`config.mk`:
```
export PLATFORM = asap7
export DESIGN_NAME = sfr_port_arbiter
export DESIGN_NICKNAME = d
export VERILOG_FILES = /design/src/rtl/sfr_arb_pkg.sv /design/src/rtl/sfr_rr_pick.sv /design/src/rtl/sfr_port_arbiter.sv
export SDC_FILE = /design/constraint.sdc
export NUM_CORES = 1
export LEC_CHECK = 0
export ABC_CLOCK_PERIOD_IN_PS = 197
export BUFFER_PORTS_ARGS = -buffer_cell BUFx2_ASAP7_75t_R
export CORE_ASPECT_RATIO = 1.75
export CORE_MARGIN = 1.5
export CORE_UTILIZATION = 30
export CORNER = BC
export CTS_CLUSTER_SIZE = 20
export DETAILED_ROUTE_END_ITERATION = 8
export GPL_TIMING_DRIVEN = 1
export MAX_ROUTING_LAYER = M5
export PLACE_DENSITY = 0.69
export SETUP_SLACK_MARGIN = 40.0
export SLEW_MARGIN = 20
export SYNTH_ARGS = -nofsm -noshare
export SYNTH_HDL_FRONTEND = slang
export SYNTH_SLANG_ARGS = --single-unit
export TNS_END_PERCENT = 50
```
`constraint.sdc`:
```
# times in ps, capacitances in fF
create_clock -name clock -period 197 [get_ports clock]
set_input_delay 9.85 -clock clock [delete_from_list [all_inputs] [get_ports clock]]
set_output_delay 9.85 -clock clock [all_outputs]
set_load 3 [all_outputs]
```
`src/rtl/sfr_arb_pkg.sv`:
```
// Shared types for the SFR port arbiter.
// Port command encodings, FSM states and the latched command bundle.
package sfr_arb_pkg;

  localparam int SFR_ADDR_W = 5;
  localparam int SFR_DATA_W = 8;

  typedef enum logic [1:0] {
    IDLE,
    ISSUE,
    RD_WAIT
  } arb_state_e;

  typedef enum logic [1:0] {
    SFR_WREN_IDLE  = 2'b00,
    SFR_WREN_WRITE = 2'b01,
    SFR_WREN_READ  = 2'b10
  } sfr_wren_e;

  typedef struct packed {
    logic                  we;
    logic [SFR_ADDR_W-1:0] addr;
    logic [SFR_DATA_W-1:0] wdata;
  } sfr_cmd_t;

endpackage

```
`src/rtl/sfr_rr_pick.sv`:
```
// Combinational round-robin picker.
// One-hot winner is the lowest index at or after ptr_i, wrapping.
module sfr_rr_pick #(
  parameter int N  = 3,
  parameter int PW = (N > 1) ? $clog2(N) : 1
) (
  input  logic [N-1:0]  req_i,
  input  logic [PW-1:0] ptr_i,
  output logic [N-1:0]  gnt_o,
  output logic          any_o
);

  logic [2*N-1:0] dbl;
  logic [N-1:0]   low;
  logic [N-1:0]   sel;
  logic [2*N-1:0] back;

  // Rotate so ptr_i lands at bit 0, isolate lowest set bit, rotate back.
  assign dbl   = {req_i, req_i} >> ptr_i;
  assign low   = dbl[N-1:0];
  assign sel   = low & (~low + N'(1));
  assign back  = {sel, sel} << ptr_i;
  assign gnt_o = back[2*N-1:N];
  assign any_o = |req_i;

endmodule

```
`src/rtl/sfr_port_arbiter.sv`:
```
// Arbiter for the SFR file's single port: CPU fixed priority,
// peripherals round-robin, starvation counter forces a peripheral turn.
module sfr_port_arbiter
  import sfr_arb_pkg::*;
#(
  parameter int NUM_PERIPH = 3,
  parameter int MAX_WAIT   = 4
) (
  input  logic                             clock,
  input  logic                             nreset,
  input  logic                             cpu_req,
  input  logic                             cpu_we,
  input  logic [SFR_ADDR_W-1:0]            cpu_addr,
  input  logic [SFR_DATA_W-1:0]            cpu_wdata,
  output logic                             cpu_gnt,
  output logic                             cpu_stall,
  output logic                             cpu_rvalid,
  input  logic [NUM_PERIPH-1:0]            p_req,
  input  logic [NUM_PERIPH-1:0]            p_we,
  input  logic [SFR_ADDR_W*NUM_PERIPH-1:0] p_addr,
  input  logic [SFR_DATA_W*NUM_PERIPH-1:0] p_wdata,
  output logic [NUM_PERIPH-1:0]            p_gnt,
  output logic [NUM_PERIPH-1:0]            p_rvalid,
  output logic [SFR_DATA_W-1:0]            rsp_rdata,
  output logic [1:0]                       sfr_wren,
  output logic [SFR_ADDR_W-1:0]            sfr_wr_addr,
  output logic [SFR_ADDR_W-1:0]            sfr_rd_addr,
  output logic [SFR_DATA_W-1:0]            sfr_write_data,
  input  logic [SFR_DATA_W-1:0]            sfr_read_data
);

  localparam int PW = (NUM_PERIPH > 1) ? $clog2(NUM_PERIPH) : 1;
  localparam logic [3:0] MW = 4'(MAX_WAIT);

  arb_state_e            state_q;
  logic [PW-1:0]         rr_q;
  logic [PW-1:0]         rr_d;
  logic [3:0]            starve_q;
  logic                  own_cpu_q;
  logic [NUM_PERIPH-1:0] own_p_q;

  logic                  cpu_gnt_q;
  logic [NUM_PERIPH-1:0] p_gnt_q;
  logic                  cpu_rvalid_q;
  logic [NUM_PERIPH-1:0] p_rvalid_q;
  logic [SFR_DATA_W-1:0] rdata_q;
  sfr_wren_e             wren_q;
  logic [SFR_ADDR_W-1:0] wr_addr_q;
  logic [SFR_ADDR_W-1:0] rd_addr_q;
  logic [SFR_DATA_W-1:0] wdata_q;

  logic [NUM_PERIPH-1:0] pick;
  logic                  p_any;
  logic                  force_p;
  logic                  cpu_win;
  logic                  p_win;
  sfr_cmd_t              cpu_cmd;
  sfr_cmd_t              p_cmd;
  sfr_cmd_t              win_cmd;

  sfr_rr_pick #(
    .N  (NUM_PERIPH),
    .PW (PW)
  ) u_pick (
    .req_i (p_req),
    .ptr_i (rr_q),
    .gnt_o (pick),
    .any_o (p_any)
  );

  assign force_p = (MW != 4'd0) && (starve_q == MW) && p_any;
  assign cpu_win = cpu_req && !force_p;
  assign p_win   = p_any && !cpu_win;
  assign cpu_cmd = {cpu_we, cpu_addr, cpu_wdata};
  assign win_cmd = cpu_win ? cpu_cmd : p_cmd;

  always_comb begin
    p_cmd = '0;
    for (int i = 0; i < NUM_PERIPH; i++) begin
      if (pick[i]) begin
        p_cmd.we    = p_we[i];
        p_cmd.addr  = p_addr[SFR_ADDR_W*i +: SFR_ADDR_W];
        p_cmd.wdata = p_wdata[SFR_DATA_W*i +: SFR_DATA_W];
      end
    end
  end

  always_comb begin
    rr_d = rr_q;
    for (int i = 0; i < NUM_PERIPH; i++) begin
      if (pick[i]) rr_d = PW'((i + 1) % NUM_PERIPH);
    end
  end

  always_ff @(posedge clock or negedge nreset) begin
    if (!nreset) begin
      state_q      <= IDLE;
      rr_q         <= '0;
      starve_q     <= '0;
      own_cpu_q    <= 1'b0;
      own_p_q      <= '0;
      cpu_gnt_q    <= 1'b0;
      p_gnt_q      <= '0;
      cpu_rvalid_q <= 1'b0;
      p_rvalid_q   <= '0;
      rdata_q      <= '0;
      wren_q       <= SFR_WREN_IDLE;
      wr_addr_q    <= '0;
      rd_addr_q    <= '0;
      wdata_q      <= '0;
    end else begin
      cpu_gnt_q    <= 1'b0;
      p_gnt_q      <= '0;
      cpu_rvalid_q <= 1'b0;
      p_rvalid_q   <= '0;
      wren_q       <= SFR_WREN_IDLE;
      unique case (state_q)
        IDLE: begin
          if (cpu_win || p_win) begin
            state_q   <= ISSUE;
            wren_q    <= win_cmd.we ? SFR_WREN_WRITE
                                    : SFR_WREN_READ;
            wr_addr_q <= win_cmd.addr;
            rd_addr_q <= win_cmd.addr;
            if (win_cmd.we) wdata_q <= win_cmd.wdata;
            cpu_gnt_q <= cpu_win;
            p_gnt_q   <= cpu_win ? '0 : pick;
            own_cpu_q <= cpu_win;
            own_p_q   <= cpu_win ? '0 : pick;
            if (cpu_win) begin
              if (p_any && starve_q != 4'hF)
                starve_q <= starve_q + 4'd1;
            end else begin
              starve_q <= '0;
              rr_q     <= rr_d;
            end
          end
        end
        ISSUE: begin
          state_q <= (wren_q == SFR_WREN_READ) ? RD_WAIT
                                               : IDLE;
        end
        RD_WAIT: begin
          rdata_q      <= sfr_read_data;
          cpu_rvalid_q <= own_cpu_q;
          p_rvalid_q   <= own_p_q;
          state_q      <= IDLE;
        end
        default: state_q <= IDLE;
      endcase
    end
  end

  assign cpu_gnt        = cpu_gnt_q;
  assign cpu_stall      = cpu_req & ~cpu_gnt_q;
  assign cpu_rvalid     = cpu_rvalid_q;
  assign p_gnt          = p_gnt_q;
  assign p_rvalid       = p_rvalid_q;
  assign rsp_rdata      = rdata_q;
  assign sfr_wren       = wren_q;
  assign sfr_wr_addr    = wr_addr_q;
  assign sfr_rd_addr    = rd_addr_q;
  assign sfr_write_data = wdata_q;

endmodule
```
==> summary.txt, run 1 <==
Run status
  – Outcome: complete, but fails checks
  – Failing checks: setup timing

GRT
  – Largest net degree at the start of global routing: 44
  – All-Layer GR Usage: 0.0840
  – Vias in the first global route: 3133
  – GRT overflow: 0
  – First-pass GRT wire length: 1500 um

Power
  – Pwr Total: 1810 uW
  – VDD IR max: 6.14 mV
  – Pwr per Cell Area: 34700 nW/um^2
  – Pleak: 0.0250 uW

Placement
  – I/O Buffers: 106
  – # placed instances: 486
  – Placer congestion estimate: 0.553
  – HPWL after DPL: 756 um

Die
  – Core footprint: 109 sq um
  – Site Rows: 51
  – Initial Util: 0.305
  – Die Wd: 10.9 um
  – Die Area: 185 sq um
  – Die Y: 16.9 um
  – Ports: 107

Synth
  – #FFs+latches synth: 43
  – Yosys top cell by area: DFFASRHQNx1
  – Most area-consuming cells after synthesis: DFFASRHQNx1, AO21x1, INVx1
  – Mapped Area: 33.1 sq um
  – Synth cell types: 35
  – Yosys top cell area share: 0.492
  – Synth Flop Type: DFFASRHQNx1
  – Asr flop ratio synth: 1.00
  – Synthesized area per cell: 0.143 sq um
  – Post-Synthesis Cells: 232
  – Syn. warnings: 1
  – Post-synthesis sequential area ratio: 0.492

Setup path
  – Arrival time at the worst endpoint: 248 ps
  – CP peak stage delay: 45 ps
  – Crit start category: flop
  – Critical R2R Launch: rr_q[0]
  – Crit-path max FO: 9
  – WS Path Type: reg -> reg
  – CP required: 238 ps
  – Setup crit end kind: flop
  – Crit path from: rr_q[0]
  – Slowest-stage cell, CP: DFFASRHQNx1
  – Worst-path cell chain: BUFx3, AO21x1, AOI221x1, AND2x2, OR3x2, NAND2x2, INVx6, OA211x2, AO21x2

Job
  – Max Cap Violations: 0

Timing
  – Tmin final: 207 ps
  – Worst setup slack after layout: -10.2 ps
  – Setup violations, final: 8
  – FMAX: 4830 MHz
  – Worst-Margin Slew: 150 ps
  – Skew final: 2.51 ps
  – RSZ-0062 raised after global routing: yes
  – Final TNS setup: -72.0 ps
  – Fin. Hold Viols: 0
  – Final period util: 1.05
  – Slew Limit Fails: 0
  – Max_slew headroom: 0.533

Clock tree
  – Clock root buffer: BUFx4
  – CTS sink cnt: 43
  – Worst-path clk slew: 18 ps
  – CTS tree: built
  – Max clock buf depth: 2
  – Clk Latency, worst-skew pair: 43 ps
  – CTS Buf Count: 5
  – Htree depth: 2

Routing
  – DR pass1 iterations: 4
  – Routed vias: 3067
  – Residual DRC: 0
  – DR top layer: M5
  – M3 routed WL: 505 um
  – Routed WL: 975 um
  – M2 Wirelength: 278 um
  – Initial drt markers: 112
  – Post-route ant nets: 0
  – Routed len/inst: 1.76 um
  – WL M4: 54 um
  – Vias per inst: 5.55

Worst hold path
  – Hold wc startpoint: p_addr[11]
  – HP Class: in -> reg

Layout
  – Final nets: 520
  – Antenna cells: 0
  – Most frequent cells in the layout: BUFx2, INVx1, DFFASRHQNx1, TIEHIx1, BUFx3
  – Share of cells above drive strength 1: 0.532
  – Final cell count without fillers: 553
  – Leading cell type in the layout, fill and taps excluded: BUFx2
  – Area Growth Syn to Fin: 57.1%
## through the flow
step	hold WS, ps	area [sq um]	utilization	worst slack (ps)
after global routing	2.81	52.1	0.480	-15.4
after global placement	26.8	46.2	0.425	-8.28
final	3.78	52.1	0.480	-10.2
after floorplan	-7.05	35.0	-	-28.0
after CTS	2.60	51.9	0.478	-9.73
after detailed placement	27.3	46.2	0.425	-9.03
## final cells by class
type	instances	area, sq um
fillers	605	56.5
flip-flops and latches	43	16.3
repair buffers	186	14.3
multi-input cells	123	13.5
well taps	102	2.97
inverters	48	2.20
tie cells	43	1.88
clock buffers	7	0.816
clock inverters	1	0.0875
## registers in the layout (all words and copies together) (netlist names)
name            cells
sfr_wren            2
p_rvalid            3
cpu_rvalid          1
rr_q                2
cpu_gnt             1
p_gnt               3
own_cpu_q           1
starve_q            4
own_p_q             3
sfr_write_data      8
state_q             2
sfr_rd_addr         5
rsp_rdata           8
## routing by layer
metal	vias up	track usage
M1	1185	-
M5	0	0.0533
M3	195	0.142
M2	1582	0.104
M7	-	-
M4	105	0.0148
M6	0	-
## power by group
| part | internal, uW | switching (uW) |
|---|---|---|
| clock | 105 | 111 |
| combinational | 529 | 531 |
| sequential | 485 | 49.3 |
## synthesized netlist by cell type, types with 2 or more instances
| master | instances |
|---|---|
| AO21x1 | 25 |
| AO222x2 | 5 |
| AND2x4 | 2 |
| AND2x2 | 7 |
| AND3x1 | 15 |
| AO21x2 | 8 |
| AO221x1 | 5 |
| OA211x2 | 11 |
| DFFASRHQNx1 | 43 |
| INVx1 | 47 |
| BUFx3 | 3 |
| OR3x1 | 12 |
| AOI21x1 | 3 |
| AO22x1 | 9 |
| NOR2x1 | 3 |
| BUFx2 | 13 |
| OA21x2 | 3 |
## repair_timing
| item | in CTS | in global routing |
|---|---|---|
| setup buffers | 9 | 1 |
| hold buffers | 48 | 1 |
| setup endpoints to repair | 26 | 26 |
| endpoints found under the hold margin | 60 | 3 |
| gates resized for setup | 12 | 0 |
| pin swaps | 14 | 8 |
## worst max-delay path: cells and delay by family (launching register included)
kind            cells  cell delay [ps]
compound gates      4               74
flops               1               45
simple gates        3               59
buf+inv             2               25
## worst paths after layout
| path | endpoint | slack, ps | depth (start not counted) |
|---|---|---|---|
| setup / recovery | sfr_write_data[6] | -10 | 9 |
| hold / removal | sfr_rd_addr[1] | 4 | 4 |
| setup reg to reg | sfr_write_data[6] | -10 | 9 |
| hold reg to reg | state_q[1] | 40 | 1 |
| max in group asynchronous | starve_q[3] | 151 | 3 |
| min in group asynchronous | rsp_rdata[7] | 10 | 3 |
## cell families (layout without fill, tap and decap cells)
group / after synthesis / after routing / synth area share
AO/OA/AOI/OAI: 74 / 74 / 0.257
buffers and inverters: 65 / 242 / 0.106
AND/OR/NAND/NOR: 48 / 48 / 0.138
flip-flops: 43 / 43 / 0.492
other: 1 / 43 / 0.00132
XOR/XNOR: 1 / 1 / 0.00484
Power figures use the tool's default switching activity.
==> run 2: changes to the inputs <==
--- a/config.mk
+++ b/config.mk
@@ -5,20 +5,22 @@
 export SDC_FILE = /design/constraint.sdc
 export NUM_CORES = 1
 export LEC_CHECK = 0
-export ABC_CLOCK_PERIOD_IN_PS = 197
 export BUFFER_PORTS_ARGS = -buffer_cell BUFx2_ASAP7_75t_R
 export CORE_ASPECT_RATIO = 1.75
 export CORE_MARGIN = 1.5
 export CORE_UTILIZATION = 30
 export CORNER = BC
+export CTS_BUF_LIST = BUFx4_ASAP7_75t_R BUFx8_ASAP7_75t_R
 export CTS_CLUSTER_SIZE = 20
 export DETAILED_ROUTE_END_ITERATION = 8
 export GPL_TIMING_DRIVEN = 1
 export MAX_ROUTING_LAYER = M5
-export PLACE_DENSITY = 0.69
+export PLACE_DENSITY = 0.68
 export SETUP_SLACK_MARGIN = 40.0
 export SLEW_MARGIN = 20
 export SYNTH_ARGS = -nofsm -noshare
 export SYNTH_HDL_FRONTEND = slang
+export SYNTH_HIERARCHICAL = 1
+export SYNTH_MINIMUM_KEEP_SIZE = 0
 export SYNTH_SLANG_ARGS = --single-unit
 export TNS_END_PERCENT = 50
==> summary.txt, run 2 <==
Die
  – Die Wd: 11.2 um (+2.2%)
  – Ports: 107 (unchanged)
  – Initial Util: 0.307 (+0.00167)
  – Site Rows: 52 (+2.0%)
  – Die Y: 17.3 um (+2.4%)
  – Core footprint: 114 sq um (+5.5%)
  – Die Area: 194 sq um (+4.7%)

Synth
  – Synthesized area per cell: 0.136 sq um (-5.0%)
  – Yosys top cell area share: 0.464 (-0.0280)
  – Most area-consuming cells after synthesis: DFFASRHQNx1, AND3x1, AO21x1
  – Synth Flop Type: DFFASRHQNx1
  – Most frequent cell after synthesis: INVx1
  – Asr flop ratio synth: 1.00 (unchanged)
  – #FFs+latches synth: 43 (unchanged)
  – Commonest cells in the netlist: INVx1, DFFASRHQNx1, AND3x1
  – Synth cell types: 27 (-23%)
  – Yosys top cell by area: DFFASRHQNx1
  – Post-Synthesis Cells: 259 (+12%)
  – Post-synthesis sequential area ratio: 0.464 (-0.0280)
  – Syn. warnings: 33 (+32)
  – Mapped Area: 35.1 sq um (+6.0%)

Clock tree
  – CTS Buf Count: 5 (unchanged)
  – Worst-path clk slew: 19 ps (about the same)
  – Htree depth: 2 (unchanged)
  – Clock root buffer: BUFx4
  – Clk Latency, worst-skew pair: 43 ps (about the same)
  – Max clock buf depth: 2 (unchanged)
  – CTS tree: built
  – CTS sink cnt: 43 (unchanged)

Setup path
  – Setup crit end: sfr_write_data[0]
  – Setup slack, reg-to-reg: -25 ps (-15 ps)
  – Slowest-stage cell, CP: DFFASRHQNx1
  – CP required: 226 ps (-12 ps)
  – Crit start category: flop
  – Worst-path cell chain: INVx2, INVx3, OR3x1, OA211x2, AND2x2, AO21x1, AOI22x1, BUFx6f, OR5x1, OA21x2
  – Arrival time at the worst endpoint: 251 ps (+4 ps)
  – WS Path Type: reg -> reg
  – Crit path from: rr_q[0]
  – FF-to-FF End: sfr_write_data[0]
  – Length in cells of the worst reg-to-reg path: 10 (+1)
  – Crit-path max FO: 10 (+1)
  – Critical R2R Launch: rr_q[0]
  – CP peak stage delay: 44 ps (about the same)
  – Setup crit end kind: flop

Timing
  – Slew Limit Fails: 0 (unchanged)
  – Skew final: 2.93 ps (+0.424 ps)
  – Tmin final: 222 ps (+15.2 ps)
  – Final period util: 1.13 (+0.0771)
  – Max_slew headroom: 0.583 (+0.0498)
  – FMAX: 4500 MHz (-6.8%)
  – Worst hold slack: -0.442 ps (-4.22 ps)
  – Final TNS setup: -289 ps (-217 ps)
  – Setup violations, final: 16 (+8)
  – Worst setup slack after layout: -25.4 ps (-15.2 ps)
  – RSZ-0062 raised after global routing: yes
  – Fin. Hold Viols: 5 (+5)
  – Worst-Margin Slew: 134 ps (-15.9 ps)

GRT
  – First-pass GRT wire length: 1520 um (+0.80%)
  – M4 Use GR: 0.0171 (+0.00232)
  – M3 Track Usage GR: 0.139 (-0.00294)
  – Vias in the first global route: 3162 (+0.93%)
  – GRT overflow: 0 (unchanged)
  – GR peak layer: M3
  – Largest net degree at the start of global routing: 38 (-14%)
  – M2 Use GR: 0.101 (-0.00303)
  – All-Layer GR Usage: 0.0798 (-0.00416)

Routing
  – Vias per inst: 5.74 (+3.5%)
  – Post-route ant nets: 0 (unchanged)
  – Initial drt markers: 75 (-33%)
  – M3 routed WL: 524 um (+3.8%)
  – M2 Wirelength: 293 um (+5.4%)
  – DR pass1 iterations: 2 (-2)
  – Routed vias: 3140 (+2.4%)
  – Routed WL: 986 um (+1.1%)
  – Residual DRC: 0 (unchanged)
  – WL M4: 72 um (+33%)
  – Routed len/inst: 1.80 um (+2.2%)

Placement
  – HPWL after DPL: 824 um (+9.0%)
  – Dpl cell area: 48.4 sq um (+4.8%)
  – I/O Buffers: 106 (unchanged)
  – # placed instances: 513 (+5.6%)
  – Placer congestion estimate: 0.542 (-2.0%)

Layout
  – Multi-input gate area: 15.1 sq um (+12%)
  – Antenna cells: 0 (unchanged)
  – Final nets: 512 (-1.5%)
  – Leading cell type in the layout, fill and taps excluded: BUFx2
  – Most frequent cells in the layout: BUFx2, INVx1, DFFASRHQNx1, TIEHIx1, AND3x1
  – Layout fillers: 642 (+6.1%)
  – Area Growth Syn to Fin: 45.4%
  – FF/Latch Area: 16.3 sq um (unchanged)
  – Share of cells above drive strength 1: 0.467 (-0.0649)
  – Final Cell Area: 51.1 sq um (-1.9%)
  – Final cell count without fillers: 547 (-1.1%)

Power
  – VDD IR max: 5.35 mV (-13%)
  – Pwr per Cell Area: 34800 nW/um^2 (about the same)
  – Pleak: 0.0242 uW (-3.0%)

Worst hold path
  – HP Class: in -> async

Run status
  – Failing checks: hold timing, setup timing
  – Outcome: complete, but fails checks

Job
  – Max Cap Violations: 0 (unchanged)
-- run 2: changes by cell type in the layout (fill, tap and decap cells not counted), moves of 8 or more --
cell	delta
AO21x1	+8
BUFx2	-24
OA222x2	+8
OR3x1	-8
AO21x2	-8
AO22x1	-8
AND3x1	+19
BUFx3	-8
OR5x1	+9
-- run 2: layout make-up --
| cell class | instances | area share |
|---|---|---|
| Clock buffer | 6 | 0.0120 |
| Clock inverter | 2 | 0.00285 |
| Inverter | 53 | 0.0471 |
| Timing Repair Buffer | 153 | 0.228 |
| Tie cell | 43 | 0.0368 |
| Tap cell | 104 | 0.0594 |
| Sequential cell | 43 | 0.319 |
| Multi-Input combinational cell | 143 | 0.295 |
-- run 2: worst max-delay path, delay by kind of cell (launching register included) --
family | cells | cell delay [ps]
DFF | 1 | 44
and+or+nand+nor | 3 | 53
buffers and inverters | 3 | 39
AOI/OAI and AO/OA | 4 | 70
-- run 2: logic make-up (layout without fill, tap and decap cells) --
logic type             Yosys count  in the layout  synth area share
other                            1             43           0.00124
XOR/XNOR                         1              1           0.00456
flip-flops                      43             43             0.464
AND/OR/NAND/NOR                 69             69             0.188
AO/OA/AOI/OAI                   73             73             0.234
buffers and inverters           72            214             0.108
-- run 2: metrics by stage --
stage | util | power (uW) | setup WS [ps] | hold slack [ps]
floorplan | - | 1320 | -19.1 | -7.05
global placement | 0.422 | 1580 | -17.6 | 33.9
detailed placement | 0.422 | 1590 | -19.7 | 34.3
CTS | 0.443 | 1780 | -24.3 | 0.346
global route | 0.446 | 1840 | -32.1 | 0.232
finish | 0.446 | 1780 | -25.4 | -0.442
-- run 2: repair_timing --
item | 4_1_cts | 5_1_grt
hold buffers | 21 | 5
pin swaps | 2 | 1
setup buffers | 0 | 0
endpoints found under the hold margin | 49 | 5
resized for setup | 1 | 0
endpoints found under the setup margin | 29 | 29
-- run 2: worst min path at each step --
stage | start | endpoint | slack, ps | cells past startpoint
floorplan | nreset | cpu_gnt | -7 | 0
global placement | sfr_read_data[7] | rsp_rdata[7] | 34 | 3
detailed placement | sfr_read_data[7] | rsp_rdata[7] | 34 | 3
CTS | sfr_read_data[2] | rsp_rdata[2] | 0.3 | 4
global route | sfr_read_data[2] | rsp_rdata[2] | 0.2 | 4
finish | nreset | sfr_write_data[7] | -0.4 | 2
-- run 2: metal layers --
layer / share of wire / up-vias
M5: 0.096 / 0
M3: 0.53 / 180
M7: 0 / -
M6: 0 / 0
M1: - / 1228
M4: 0.073 / 82
M2: 0.30 / 1650
-- run 2: where the power goes --
group	leakage, uW	switching [uW]	internal, uW
clock network	0.000554	108	77.8
registers	0.00479	49.8	485
logic	0.0189	552	502
total	0.0242	710	1070
